**config.mk**
```make
export PLATFORM = ihp-sg13g2
export DESIGN_NAME = dwt_feature_extractor
export DESIGN_NICKNAME = d
export VERILOG_FILES = /design/src/rtl/dwt_feat_pkg.sv /design/src/rtl/dwt_feat_abs.sv /design/src/rtl/dwt_feature_extractor.sv
export SDC_FILE = /design/constraint.sdc
export NUM_CORES = 1
export LEC_CHECK = 0
export BUFFER_PORTS_ARGS = -buffer_cell sg13g2_buf_2
export CELL_PAD_IN_SITES_DETAIL_PLACEMENT = 1
export CELL_PAD_IN_SITES_GLOBAL_PLACEMENT = 1
export CORE_ASPECT_RATIO = 1.75
export CORE_MARGIN = 20
export CORE_UTILIZATION = 35
export DETAILED_ROUTE_END_ITERATION = 7
export GPL_ROUTABILITY_DRIVEN = 0
export PLACE_DENSITY = 0.6
export SLEW_MARGIN = 10
export SYNTH_ARGS = -nofsm -noshare
export SYNTH_HDL_FRONTEND = slang
export SYNTH_SLANG_ARGS = --single-unit
```
**constraint.sdc**
```tcl
create_clock -name clk -period 5.85 [get_ports clk]
set_clock_uncertainty 0.05 [all_clocks]
set_input_delay 0.2925 -clock clk [delete_from_list [all_inputs] [get_ports clk]]
set_output_delay 0.2925 -clock clk [all_outputs]
set_load 0.03 [all_outputs]
```
**src/rtl/dwt_feat_pkg.sv**
```systemverilog
// Shared constants and helpers for the DWT sub-band feature extractor.
package dwt_feat_pkg;

  localparam int COEFF_W = 32;
  localparam logic [COEFF_W-1:0] ABS_MAX = 32'h7FFF_FFFF;

  // Accumulator width: enough headroom for LENGTH full-scale coefficients.
  function automatic int f_aw(input int len);
    return COEFF_W + $clog2(len);
  endfunction

endpackage

```
**src/rtl/dwt_feat_abs.sv**
```systemverilog
// Combinational saturating absolute value of a signed coefficient.
module dwt_feat_abs
  import dwt_feat_pkg::*;
(
  input  logic signed [COEFF_W-1:0] x,
  output logic        [COEFF_W-1:0] y
);

  // The most negative value has no positive twin, so it clamps to the largest positive one.
  always_comb begin
    y = x;
    if (x == {1'b1, {(COEFF_W-1){1'b0}}}) begin
      y = ABS_MAX;
    end else if (x[COEFF_W-1]) begin
      y = COEFF_W'(-x);
    end
  end

endmodule

```
**src/rtl/dwt_feature_extractor.sv**
```systemverilog
// Windowed max/min/mean/abs-sum feature extractor for one DWT sub-band stream.
module dwt_feature_extractor
  import dwt_feat_pkg::*;
#(
  parameter  int LENGTH = 8,
  localparam int CW     = $clog2(LENGTH),
  localparam int AW     = f_aw(LENGTH)
) (
  input  logic                      clk,
  input  logic                      rst,
  input  logic                      en,
  input  logic signed [COEFF_W-1:0] coeff_in,
  output logic                      valid,
  output logic signed [COEFF_W-1:0] max,
  output logic signed [COEFF_W-1:0] min,
  output logic signed [AW-1:0]      mean,
  output logic        [AW-1:0]      sum
);

  logic        [CW-1:0]      cnt;
  logic signed [AW-1:0]      acc;
  logic        [AW-1:0]      abs_acc;
  logic signed [COEFF_W-1:0] run_max;
  logic signed [COEFF_W-1:0] run_min;

  logic        [COEFF_W-1:0] abs_in;
  logic signed [AW-1:0]      acc_next;
  logic        [AW-1:0]      abs_next;
  logic signed [AW-1:0]      mean_next;
  logic signed [COEFF_W-1:0] max_next;
  logic signed [COEFF_W-1:0] min_next;
  logic                      last;

  dwt_feat_abs u_abs (
    .x (coeff_in),
    .y (abs_in)
  );

  // Running values including the current sample; sample 0 seeds max/min directly.
  always_comb begin
    last      = (cnt == CW'(LENGTH - 1));
    acc_next  = acc + {{CW{coeff_in[COEFF_W-1]}}, coeff_in};
    abs_next  = abs_acc + {{CW{1'b0}}, abs_in};
    mean_next = acc_next >>> CW;
    max_next  = coeff_in;
    min_next  = coeff_in;
    if (cnt != '0) begin
      max_next = (coeff_in > run_max) ? coeff_in : run_max;
      min_next = (coeff_in < run_min) ? coeff_in : run_min;
    end
  end

  always_ff @(posedge clk) begin
    if (rst) begin
      cnt     <= '0;
      acc     <= '0;
      abs_acc <= '0;
      run_max <= '0;
      run_min <= '0;
      valid   <= 1'b0;
      max     <= '0;
      min     <= '0;
      mean    <= '0;
      sum     <= '0;
    end else begin
      valid <= 1'b0;
      if (en) begin
        run_max <= max_next;
        run_min <= min_next;
        if (last) begin
          cnt     <= '0;
          acc     <= '0;
          abs_acc <= '0;
          valid   <= 1'b1;
          max     <= max_next;
          min     <= min_next;
          mean    <= mean_next;
          sum     <= abs_next;
        end else begin
          cnt     <= cnt + CW'(1);
          acc     <= acc_next;
          abs_acc <= abs_next;
        end
      end
    end
  end

endmodule

```
==> flow_summary.yaml, run 1 <==
clock_network:
  clockBufferDepth: 3
  holdBufCountCts: 0
  post_cts.repair.setup_buffers: 0
  htreeDepth: 3
  cts_made_buffers: 43
  numClockSinks: 269
  ctsRootBufferMaster: "buf_16"
  clk_latency_ns: 0.28
  cts_tree: "built"
  clkTransAtPathRegs_ns: 0.03
  cts_resized: 0
grt:
  grt.overflow.total: 0
  grt_use_total_pct: 9.959
  metal4_usage_pct: 0.2892
  grt_start_max_net_pins: 9
  use_metal3_pct: 14.14
  antenna_found_initial: 1
  grt_first_pass_wirelength_um: 136600
  busiest_layer: "Metal2"
  grt_pass1_vias: 17330
  metal2_usage_pct: 26.70
synth:
  ys_ff_latch: 269
  syn_avg_cell_area_sq_um: 14.03
  synth_simple_gate_area_share_pct: 20.10
  synthMuxAreaShare_pct: 5.329
  synth_xor_area_share_pct: 7.340
  synth_warnings: 1
  synth_ff_type: "dfrbpq_1"
  synthCells: 2354
  synth-compound-area-share_pct: 17.57
  ys_seq_area_share_pct: 39.90
  synth_comb_area_leader: "simple AND/OR/NAND/NOR gates"
  netlist_area_sq_mm: 0.03303
  yosysUniqueCellTypes: 36
finish:
  layout_common_cells: "269 x dfrbpq_1, 269 x tiehi, 236 x nand2_1"
  num-fill-cells: 6700
  area_growth_pct: 14.55
  stdcell_area_sq_mm: 0.03784
  diodes: 0
  final_net_count: 2770
  fin_util_pct: 40.73
  drive_above_1_share_pct: 8.650
critical_path:
  cpPeakStageDelay_ns: 0.67
  endpoint_kind: "flop"
  critPathBufInv: 1
  slowest_stage: "nor4_1"
  r2r_setup_slack_ns: 1.77
  cp_data_required_time_ns: 5.96
  rr_worst_depth: 19
  crit_family: "simple AND/OR/NAND/NOR gates"
  critPathKind: "primary input to flop"
  cpMostUsedCell: "nand3_1"
  path_max_fanout: 8
  r2r-end: "acc[32]$_SDFFE_PP0P_"
  path_cells: "buf_2 > nor4_2 > nand4_1 > nor4_1 > nand3_1 > nand2_1 > nand2_1 > mux2_1 > xnor2_1 > nor3_1 > nand3_1 > a21o_1 > nand4_1 > and3_2 > o21ai_1 > a21oi_2 > nand3_1 > nor4_2 > a21o_1"
  reg2reg_from: "acc[0]$_SDFFE_PP0P_"
  cp-start-kind: "primary input"
  cp.arrival_ns: 4.29
timing:
  rsz0062_at_grt: "no"
  worstMarginPinSlew_ns: 0.8398
  fmax_mhz: 238.9
  fin_crit_sh_pct: 71.56
  worst_slack_ns: 1.664
  tns_ns: 0
  final.min_clock_period_ns: 4.186
  hold_viol: 0
  setup_violations: 0
  slew_violations: 0
  drv_fanout: 0
  slew-limit-headroom_pct: 66.51
route:
  dr_wl_metal4_um: 3029
  via_count: 16940
  drt_wl_total_um: 93120
  vias_per_cell: 6.181
  drt_iter0_drc: 954
  postRouteAntennaNets: 0
  drt_pre_antenna_iters: 5
  wl_per_cell_um: 33.98
  dr_wl_metal3_um: 37080
  wirelength_metal2_um: 52990
  drc: 0
floorplan:
  rows: 106
  die_area_sq_mm: 0.1215
  die_h_um: 446.4
  coreArea_sq_mm: 0.09289
  fp.dieW_um: 272.2
  ios: 170
  nWellTaps: 0
  start_util_pct: 35.56
hold_path:
  holdPathStages: 3
  hp-class: "primary input to flop"
  min-delay-start: "coeff_in[5]"
  hold_path_end: "run_max[5]$_SDFFE_PP0P_"
run:
  max-cap-violations: 0
power:
  power_mw: 5.322
  p_leak_nw: 3372
  p_per_area_mw_per_mm2: 140.6
  vdd_drop_max_mv: 9.149
placed_design:
  place_area_sq_mm: 0.03559
  dp_slack_ns: 1.430
  hpwl_um: 75900
  port_buffers: 169
outcome:
  status: "finished clean"
[registers in the layout, summed over array words and instances (netlist names)]
| signal | cells |
|---|---|
| run_min | 32 |
| max | 32 |
| abs_acc | 35 |
| cnt | 3 |
| acc | 35 |
| sum | 35 |
| mean | 32 |
| valid | 1 |
| min | 32 |
| run_max | 32 |
[where the power goes]
group	internal [mW]	switching, mW	total [mW]
clock network	1.23	0.626	1.86
logic	0.286	0.509	0.795
registers	2.60	0.0666	2.67
total	4.12	1.20	5.32
[cells in the mapped netlist, types with 3 or more instances]
| master | number | share of area (%) |
|---|---|---|
| o21ai_1 | 201 | 5.5 |
| a221oi_1 | 28 | 1.2 |
| nand3b_1 | 10 | 0.38 |
| and3_1 | 8 | 0.31 |
| or2_1 | 19 | 0.52 |
| nand3_1 | 45 | 1.2 |
| mux2_1 | 97 | 5.3 |
| and4_1 | 9 | 0.40 |
| nor2b_1 | 37 | 1.0 |
| a21oi_2 | 6 | 0.26 |
| and2_1 | 29 | 0.80 |
| xor2_1 | 51 | 2.2 |
| xnor2_1 | 116 | 5.1 |
| dfrbpq_1 | 269 | 40 |
| nand2_1 | 236 | 5.2 |
| nor3_1 | 49 | 1.3 |
| nand2_2 | 4 | 0.13 |
| buf_2 | 31 | 0.85 |
| nor2_1 | 228 | 5.0 |
| or3_1 | 17 | 0.65 |
| buf_8 | 4 | 0.29 |
| nor4_1 | 17 | 0.56 |
| a21oi_1 | 135 | 3.7 |
| nand2b_1 | 35 | 0.96 |
| a22oi_1 | 151 | 5.0 |
| nor4_2 | 3 | 0.20 |
| a21o_1 | 48 | 1.8 |
| inv_1 | 187 | 3.1 |
| buf_4 | 9 | 0.40 |
| or4_1 | 3 | 0.13 |
| buf_1 | 233 | 5.1 |
| nand4_1 | 34 | 1.1 |
[area by class of cell]
class	instances	area [sq um]	share of cell area (%)
tie	269	1952	5.160
clock buffer	50	2246	5.937
sequential	269	13180	34.83
timing repair buffer	345	2812	7.433
inverter	187	1018	2.690
multi-input combinational	1620	16630	43.95
[per-stage QoR]
stage	hold WS (ns)	instances
final	0.1606	2740
after global routing	0.1137	2740
after CTS	0.08917	2740
after detailed placement	0.2270	2690
after global placement	0.2232	2690
after floorplan	0.2232	2622
[worst max path at each step]
stage                     slack, ns                 from  cells past startpoint                       end
final                          1.66          coeff_in[3]                     19  abs_acc[34]$_SDFFE_PP0P_
after global routing           1.28          coeff_in[3]                     19  abs_acc[34]$_SDFFE_PP0P_
after CTS                      1.81  acc[0]$_SDFFE_PP0P_                     19      acc[32]$_SDFFE_PP0P_
after detailed placement       1.43          coeff_in[4]                     22      acc[32]$_SDFFE_PP0P_
after global placement         1.63          coeff_in[4]                     22      acc[34]$_SDFFE_PP0P_
after floorplan                2.62          coeff_in[3]                     25  abs_acc[34]$_SDFFE_PP0P_
[kinds of logic after synthesis]
group | count (synthesis)
flops | 269
simple gates | 786
mux | 97
other cells | 1
buf+inv | 464
compound gates | 570
xor+xnor | 167
[tightest hold or removal path, delay by kind of cell]
family / cells / cell delay [ns]
buffers and inverters: 1 / 0.07
AO/OA/AOI/OAI: 1 / 0.05
AND/OR/NAND/NOR: 1 / 0.04
[metal layers]
metal,share of wire [%],up-vias
Metal1,-,8613
Metal2,57,7960
Metal4,3.3,2
Metal3,40,361
Metal5,0.021,-
No activity file was read; power rests on OpenSTA's default activity.
==> inputs of run 2 (changes only) <==
==> constraint.sdc (replaced) <==
create_clock -name clk -period 4.2 [get_ports clk]
set_clock_uncertainty 0.05 [all_clocks]
set_input_delay 0.21 -clock clk [delete_from_list [all_inputs] [get_ports clk]]
set_output_delay 0.21 -clock clk [all_outputs]
set_load 0.03 [all_outputs]
==> run 2 against run 1 <==
Compared with the run above: final cell count increased by 1.1%; worst setup slack lost 1.4 ns; register-to-register slack got worse by 1.5 ns; routed wire length decreased by 0.41%; die area unchanged; via count is 0.28% higher; utilization is 0.27 points higher; sequential power increased by 39%; hold slack worse by 0.050 ns; clock power rose by 40%; critical endpoint is now acc[32]$_SDFFE_PP0P_; highest routed layer unchanged.
==> flow_summary.yaml, run 2 (same netlist as run 1, synthesis figures left out) <==
route:
  drt_iter0_drc: 915
  via_count: 16980
  postRouteAntennaNets: 0
  wirelength_metal2_um: 52710
  top_layer: "Metal5"
  drt_pre_antenna_iters: 4
  drt_wl_total_um: 92730
  wl_per_cell_um: 33.48
  drc: 0
  dr_wl_metal3_um: 36480
  dr_wl_metal4_um: 3510
  vias_per_cell: 6.131
power:
  vdd_drop_max_mv: 7.798
  p_leak_nw: 3344
  power_mw: 7.429
  p_per_area_mw_per_mm2: 195.0
clock_network:
  ctsRootBufferMaster: "buf_16"
  cts_resized: 0
  clk_latency_ns: 0.28
  cts_tree: "built"
  clockBufferDepth: 3
  post_cts.repair.setup_buffers: 0
  numClockSinks: 269
  clkTransAtPathRegs_ns: 0.03
  holdBufCountCts: 0
  cts_made_buffers: 43
  htreeDepth: 3
timing:
  final.min_clock_period_ns: 3.894
  rsz0062_at_grt: "no"
  slew_violations: 0
  whs_ns: 0.1108
  tns_ns: 0
  fmax_mhz: 256.8
  hold_viol: 0
  worstMarginPinSlew_ns: 0.6220
  fin_crit_sh_pct: 92.72
  slew-limit-headroom_pct: 75.20
  setup_violations: 0
  drv_fanout: 0
grt:
  grt_first_pass_wirelength_um: 135200
  grt_use_total_pct: 9.892
  antenna_found_initial: 1
  grt_start_max_net_pins: 9
  grt_pass1_vias: 17260
  grt.overflow.total: 0
critical_path:
  endpoint_kind: "flop"
  cp-start-kind: "flop"
  cpMostUsedCell: "o21ai_1"
  cpPeakStageDelay_ns: 0.30
  slowest_stage: "a221oi_1"
  crit_family: "compound AO/OA/AOI/OAI gates"
  cp.arrival_ns: 4.00
  path_cells: "xor2_1 > and4_1 > a22oi_1 > o21ai_1 > and4_1 > o21ai_1 > a221oi_1 > a221oi_1 > o21ai_1 > a21oi_2 > or3_1 > nand4_1 > nand3_1 > buf_1 > a21o_1 > and2_1 > buf_1 > a21o_1 > o21ai_1 > o21ai_1"
  critPathKind: "flop to flop"
  cp_data_required_time_ns: 4.30
  path_max_fanout: 7
  critPathBufInv: 2
outcome:
  status: "finished clean"
floorplan:
  start_util_pct: 35.56
  rows: 106
  die_area_sq_mm: 0.1215
  coreArea_sq_mm: 0.09289
  fp.dieW_um: 272.2
  die_h_um: 446.4
  ios: 170
  nWellTaps: 0
placed_design:
  port_buffers: 169
  hpwl_um: 75590
  place_area_sq_mm: 0.03581
finish:
  diodes: 0
  final_net_count: 2800
  area_growth_pct: 15.31
  stdcell_area_sq_mm: 0.03809
  num-fill-cells: 6732
  layout_common_cells: "269 x dfrbpq_1, 269 x tiehi, 236 x nand2_1"
  drive_above_1_share_pct: 8.917
  reg_top3: "abs_acc: 35 flops, acc: 35 flops, sum: 35 flops"
run:
  max-cap-violations: 0
hold_path:
  hp-class: "primary input to flop"
-- run 2: per-layer routing --
layer	global-route usage, %	vias up
Metal5	0	-
Metal4	0.5254	2
Metal3	13.96	384
Metal2	26.38	7948
Metal1	-	8649
-- run 2: area by class of cell --
type / instances / area [sq um] / share of cell area (%)
inverter: 187 / 1018 / 2.672
timing repair buffer: 375 / 3065 / 8.046
multi-input combinational: 1620 / 16630 / 43.66
clock buffer: 50 / 2246 / 5.897
sequential: 269 / 13180 / 34.60
tie: 269 / 1952 / 5.126
-- run 2: worst reg2reg max path, stage by stage, from the launching register on --
cell and delay (ns):
dfrbpq_1 0.27, xor2_1 0.15, and4_1 0.18, a22oi_1 0.16, o21ai_1 0.14, and4_1 0.26
o21ai_1 0.17, a221oi_1 0.30, a221oi_1 0.28, o21ai_1 0.25, a21oi_2 0.12, or3_1 0.19
nand4_1 0.06, nand3_1 0.26, buf_1 0.18, a21o_1 0.14, and2_1 0.13, buf_1 0.14
a21o_1 0.16, o21ai_1 0.11, o21ai_1 0.08
-- run 2: per-stage QoR --
step	utilization, %	std cells	worst slack, ns
2_1_floorplan	-	2622	1.052
3_3_place_gp	38.54	2716	0.2868
3_5_place_dp	38.54	2716	0.1160
4_1_cts	40.96	2766	0.2366
5_1_grt	41.00	2770	0.04254
6_report	41.00	2770	0.3058
-- run 2: report_power, final --
part | switching [mW] | internal, mW
registers | 0.0939 | 3.62
logic | 0.707 | 0.402
clock network | 0.887 | 1.71
total | 1.69 | 5.74
-- run 2: final timing paths --
kind | startpoint | endpoint | slack, ns | depth (start not counted)
max | acc[4]$_SDFFE_PP0P_ | acc[32]$_SDFFE_PP0P_ | 0.31 | 20
min | coeff_in[2] | run_max[2]$_SDFFE_PP0P_ | 0.11 | 3
max reg2reg | acc[4]$_SDFFE_PP0P_ | acc[32]$_SDFFE_PP0P_ | 0.31 | 20
min reg2reg | sum[32]$_SDFFE_PP0P_ | sum[32]$_SDFFE_PP0P_ | 0.23 | 2
==> inputs of run 3 (changes only) <==
==> constraint.sdc (replaced) <==
create_clock -name clk -period 3.6 [get_ports clk]
set_clock_uncertainty 0.05 [all_clocks]
set_input_delay 0.18 -clock clk [delete_from_list [all_inputs] [get_ports clk]]
set_output_delay 0.18 -clock clk [all_outputs]
set_load 0.03 [all_outputs]
==> run 3 against run 2 <==
Compared with the run above: sequential power is 16% higher; highest routed layer unchanged; hold slack worse by 0.029 ns; critical endpoint unchanged; die area stayed put; non-clock buffer count is 97 higher; via count is 2.5% higher; critical path depth is 3 higher; clock-buffer cell count stayed put; first-iteration DRC count is 5.6% higher; global-route usage hardly changed; final cell count is 3.5% higher.
==> flow_summary.yaml, run 3 (same netlist as run 1, synthesis figures left out) <==
route:
  postRouteAntennaNets: 0
  dr_wl_metal4_um: 3910
  drt_iter0_drc: 966
  drt_wl_total_um: 93370
  wl_per_cell_um: 32.57
  vias_per_cell: 6.070
  via_count: 17400
  wirelength_metal2_um: 52840
  dr_wl_metal3_um: 36610
  drt_pre_antenna_iters: 4
  drc: 0
timing:
  rsz0062_at_grt: "yes"
  setup_violations: 0
  fmax_mhz: 285.8
  drv_fanout: 0
  tns_ns: 0
  slew-limit-headroom_pct: 64.41
  slew_violations: 0
  final.min_clock_period_ns: 3.499
  worstMarginPinSlew_ns: 0.8925
  hold_viol: 0
  fin_crit_sh_pct: 97.18
critical_path:
  path_max_fanout: 8
  rr_worst_depth: 23
  cpPeakStageDelay_ns: 0.25
  critPathKind: "flop to flop"
  endpoint_kind: "flop"
  cp_data_required_time_ns: 3.70
  crit_cells: 23
  crit_family: "compound AO/OA/AOI/OAI gates"
  cp.arrival_ns: 3.60
  path_cells: "xor2_1 > and4_1 > a22oi_1 > buf_2 > o21ai_1 > and4_2 > o21ai_1 > a221oi_1 > a221oi_1 > buf_4 > buf_1 > o21ai_1 > a21oi_2 > or3_1 > nand4_1 > nand3_1 > buf_2 > a21o_1 > and2_2 > buf_8 > a21oi_2 > a221oi_1 > o21ai_1"
  cp-startpoint: "acc[4]$_SDFFE_PP0P_"
  slowest_stage: "a221oi_1"
  r2r_setup_slack_ns: 0.10
  critPathBufInv: 5
  reg2reg_from: "acc[4]$_SDFFE_PP0P_"
  cpMostUsedCell: "o21ai_1"
  cp-start-kind: "flop"
power:
  internal-power_mw: 6.757
  power_mw: 8.729
  switchingPower_mw: 1.969
  vdd_drop_max_mv: 4.565
  seq_power_share_pct: 49.6
  switching_share_pct: 22.56
  p_leak_nw: 3279
  p_comb_share_pct: 15.7
  pwr-share-clk_pct: 34.6
  p_per_area_mw_per_mm2: 223.3
clock_network:
  ctsRootBufferMaster: "buf_16"
  clkTransAtPathRegs_ns: 0.03
  htreeDepth: 3
  clockBufferDepth: 3
  clk_latency_ns: 0.28
  numClockSinks: 269
  cts_made_buffers: 43
  cts_tree: "built"
floorplan:
  nWellTaps: 0
  start_util_pct: 35.56
  die_h_um: 446.4
  coreArea_sq_mm: 0.09289
  fp.dieW_um: 272.2
  ios: 170
  die_area_sq_mm: 0.1215
  rows: 106
finish:
  stdcell_area_sq_mm: 0.03910
  diodes: 0
  fin_util_pct: 42.09
  drive_above_1_share_pct: 10.18
  reg_top3: "abs_acc: 35 flops, acc: 35 flops, sum: 35 flops"
  layout_common_cells: "269 x tiehi, 265 x dfrbpq_1, 256 x buf_1"
  area_growth_pct: 18.36
  instances_no_fill: 2867
  final_net_count: 2897
  final_common_cell: "tiehi"
placed_design:
  place_area_sq_mm: 0.03660
  hpwl_um: 76550
  port_buffers: 169
  placed_cells: 2792
grt:
  grt_use_total_pct: 9.916
  grt.overflow.total: 0
  grt_start_max_net_pins: 9
  grt_pass1_vias: 17490
  grt_first_pass_wirelength_um: 136000
  antenna_found_initial: 0
hold_path:
  min-delay-start: "coeff_in[28]"
  holdPathStages: 3
  hp-class: "primary input to flop"
run:
  max-cap-violations: 0
outcome:
  status: "finished clean"
-- run 3: changes by cell type in the layout (fill, tap and decap cells not counted), sizes merged --
cell and delta:
buf +97
-- run 3: worst reg2reg max path, stage by stage, from the launching register on --
cell and delay [ns]:
dfrbpq_2 0.22, xor2_1 0.11, and4_1 0.19, a22oi_1 0.06, buf_2 0.11, o21ai_1 0.10, and4_2 0.22, o21ai_1 0.11
a221oi_1 0.25, a221oi_1 0.15, buf_4 0.12, buf_1 0.09, o21ai_1 0.15, a21oi_2 0.11, or3_1 0.19, nand4_1 0.06
nand3_1 0.25, buf_2 0.17, a21o_1 0.13, and2_2 0.14, buf_8 0.10, a21oi_2 0.11, a221oi_1 0.12, o21ai_1 0.06
-- run 3: routing by layer --
layer	share of wire (%)	GRT usage (%)
Metal5	0.019	0
Metal4	4.2	0.3491
Metal3	39	13.92
Metal2	57	26.72
-- run 3: stage by stage --
step / hold slack [ns] / setup slack [ns]
global placement: 0.2240 / -0.1199
finish: 0.08201 / 0.1014
global route: 0.02769 / -0.1027
detailed placement: 0.2281 / -0.2473
CTS: 0.01861 / 0.01196
floorplan: 0.2232 / 0.4815
-- run 3: layout make-up --
cell class | count | area (sq um)
fill | 6766 | 53800
multi-input combinational | 1620 | 16650
sequential | 269 | 13190
timing repair buffer | 472 | 4044
clock buffer | 50 | 2246
tie | 269 | 1952
inverter | 187 | 1018
-- run 3: worst paths after layout --
path / endpoint
max: acc[32]$_SDFFE_PP0P_
max reg2reg: acc[32]$_SDFFE_PP0P_
min: run_max[28]$_SDFFE_PP0P_
min reg2reg: sum[1]$_SDFFE_PP0P_
-- run 3: timing repair --
item,CTS,global route
hold buffers,0,0
pin swaps,5,36
setup endpoints to repair,11,14
setup buffers,7,18
gates resized for setup,0,14
gates cloned,0,0
-- run 3: power by group through the flow --
stage / registers (mW) / clock network [mW] / logic [mW]
after floorplan: 4.28 / 0 / 0.992
after global placement: 4.36 / 0 / 1.33
after detailed placement: 4.36 / 0 / 1.35
after CTS: 4.33 / 3.06 / 1.37
after global routing: 4.35 / 3.17 / 1.52
final: 4.33 / 3.02 / 1.37
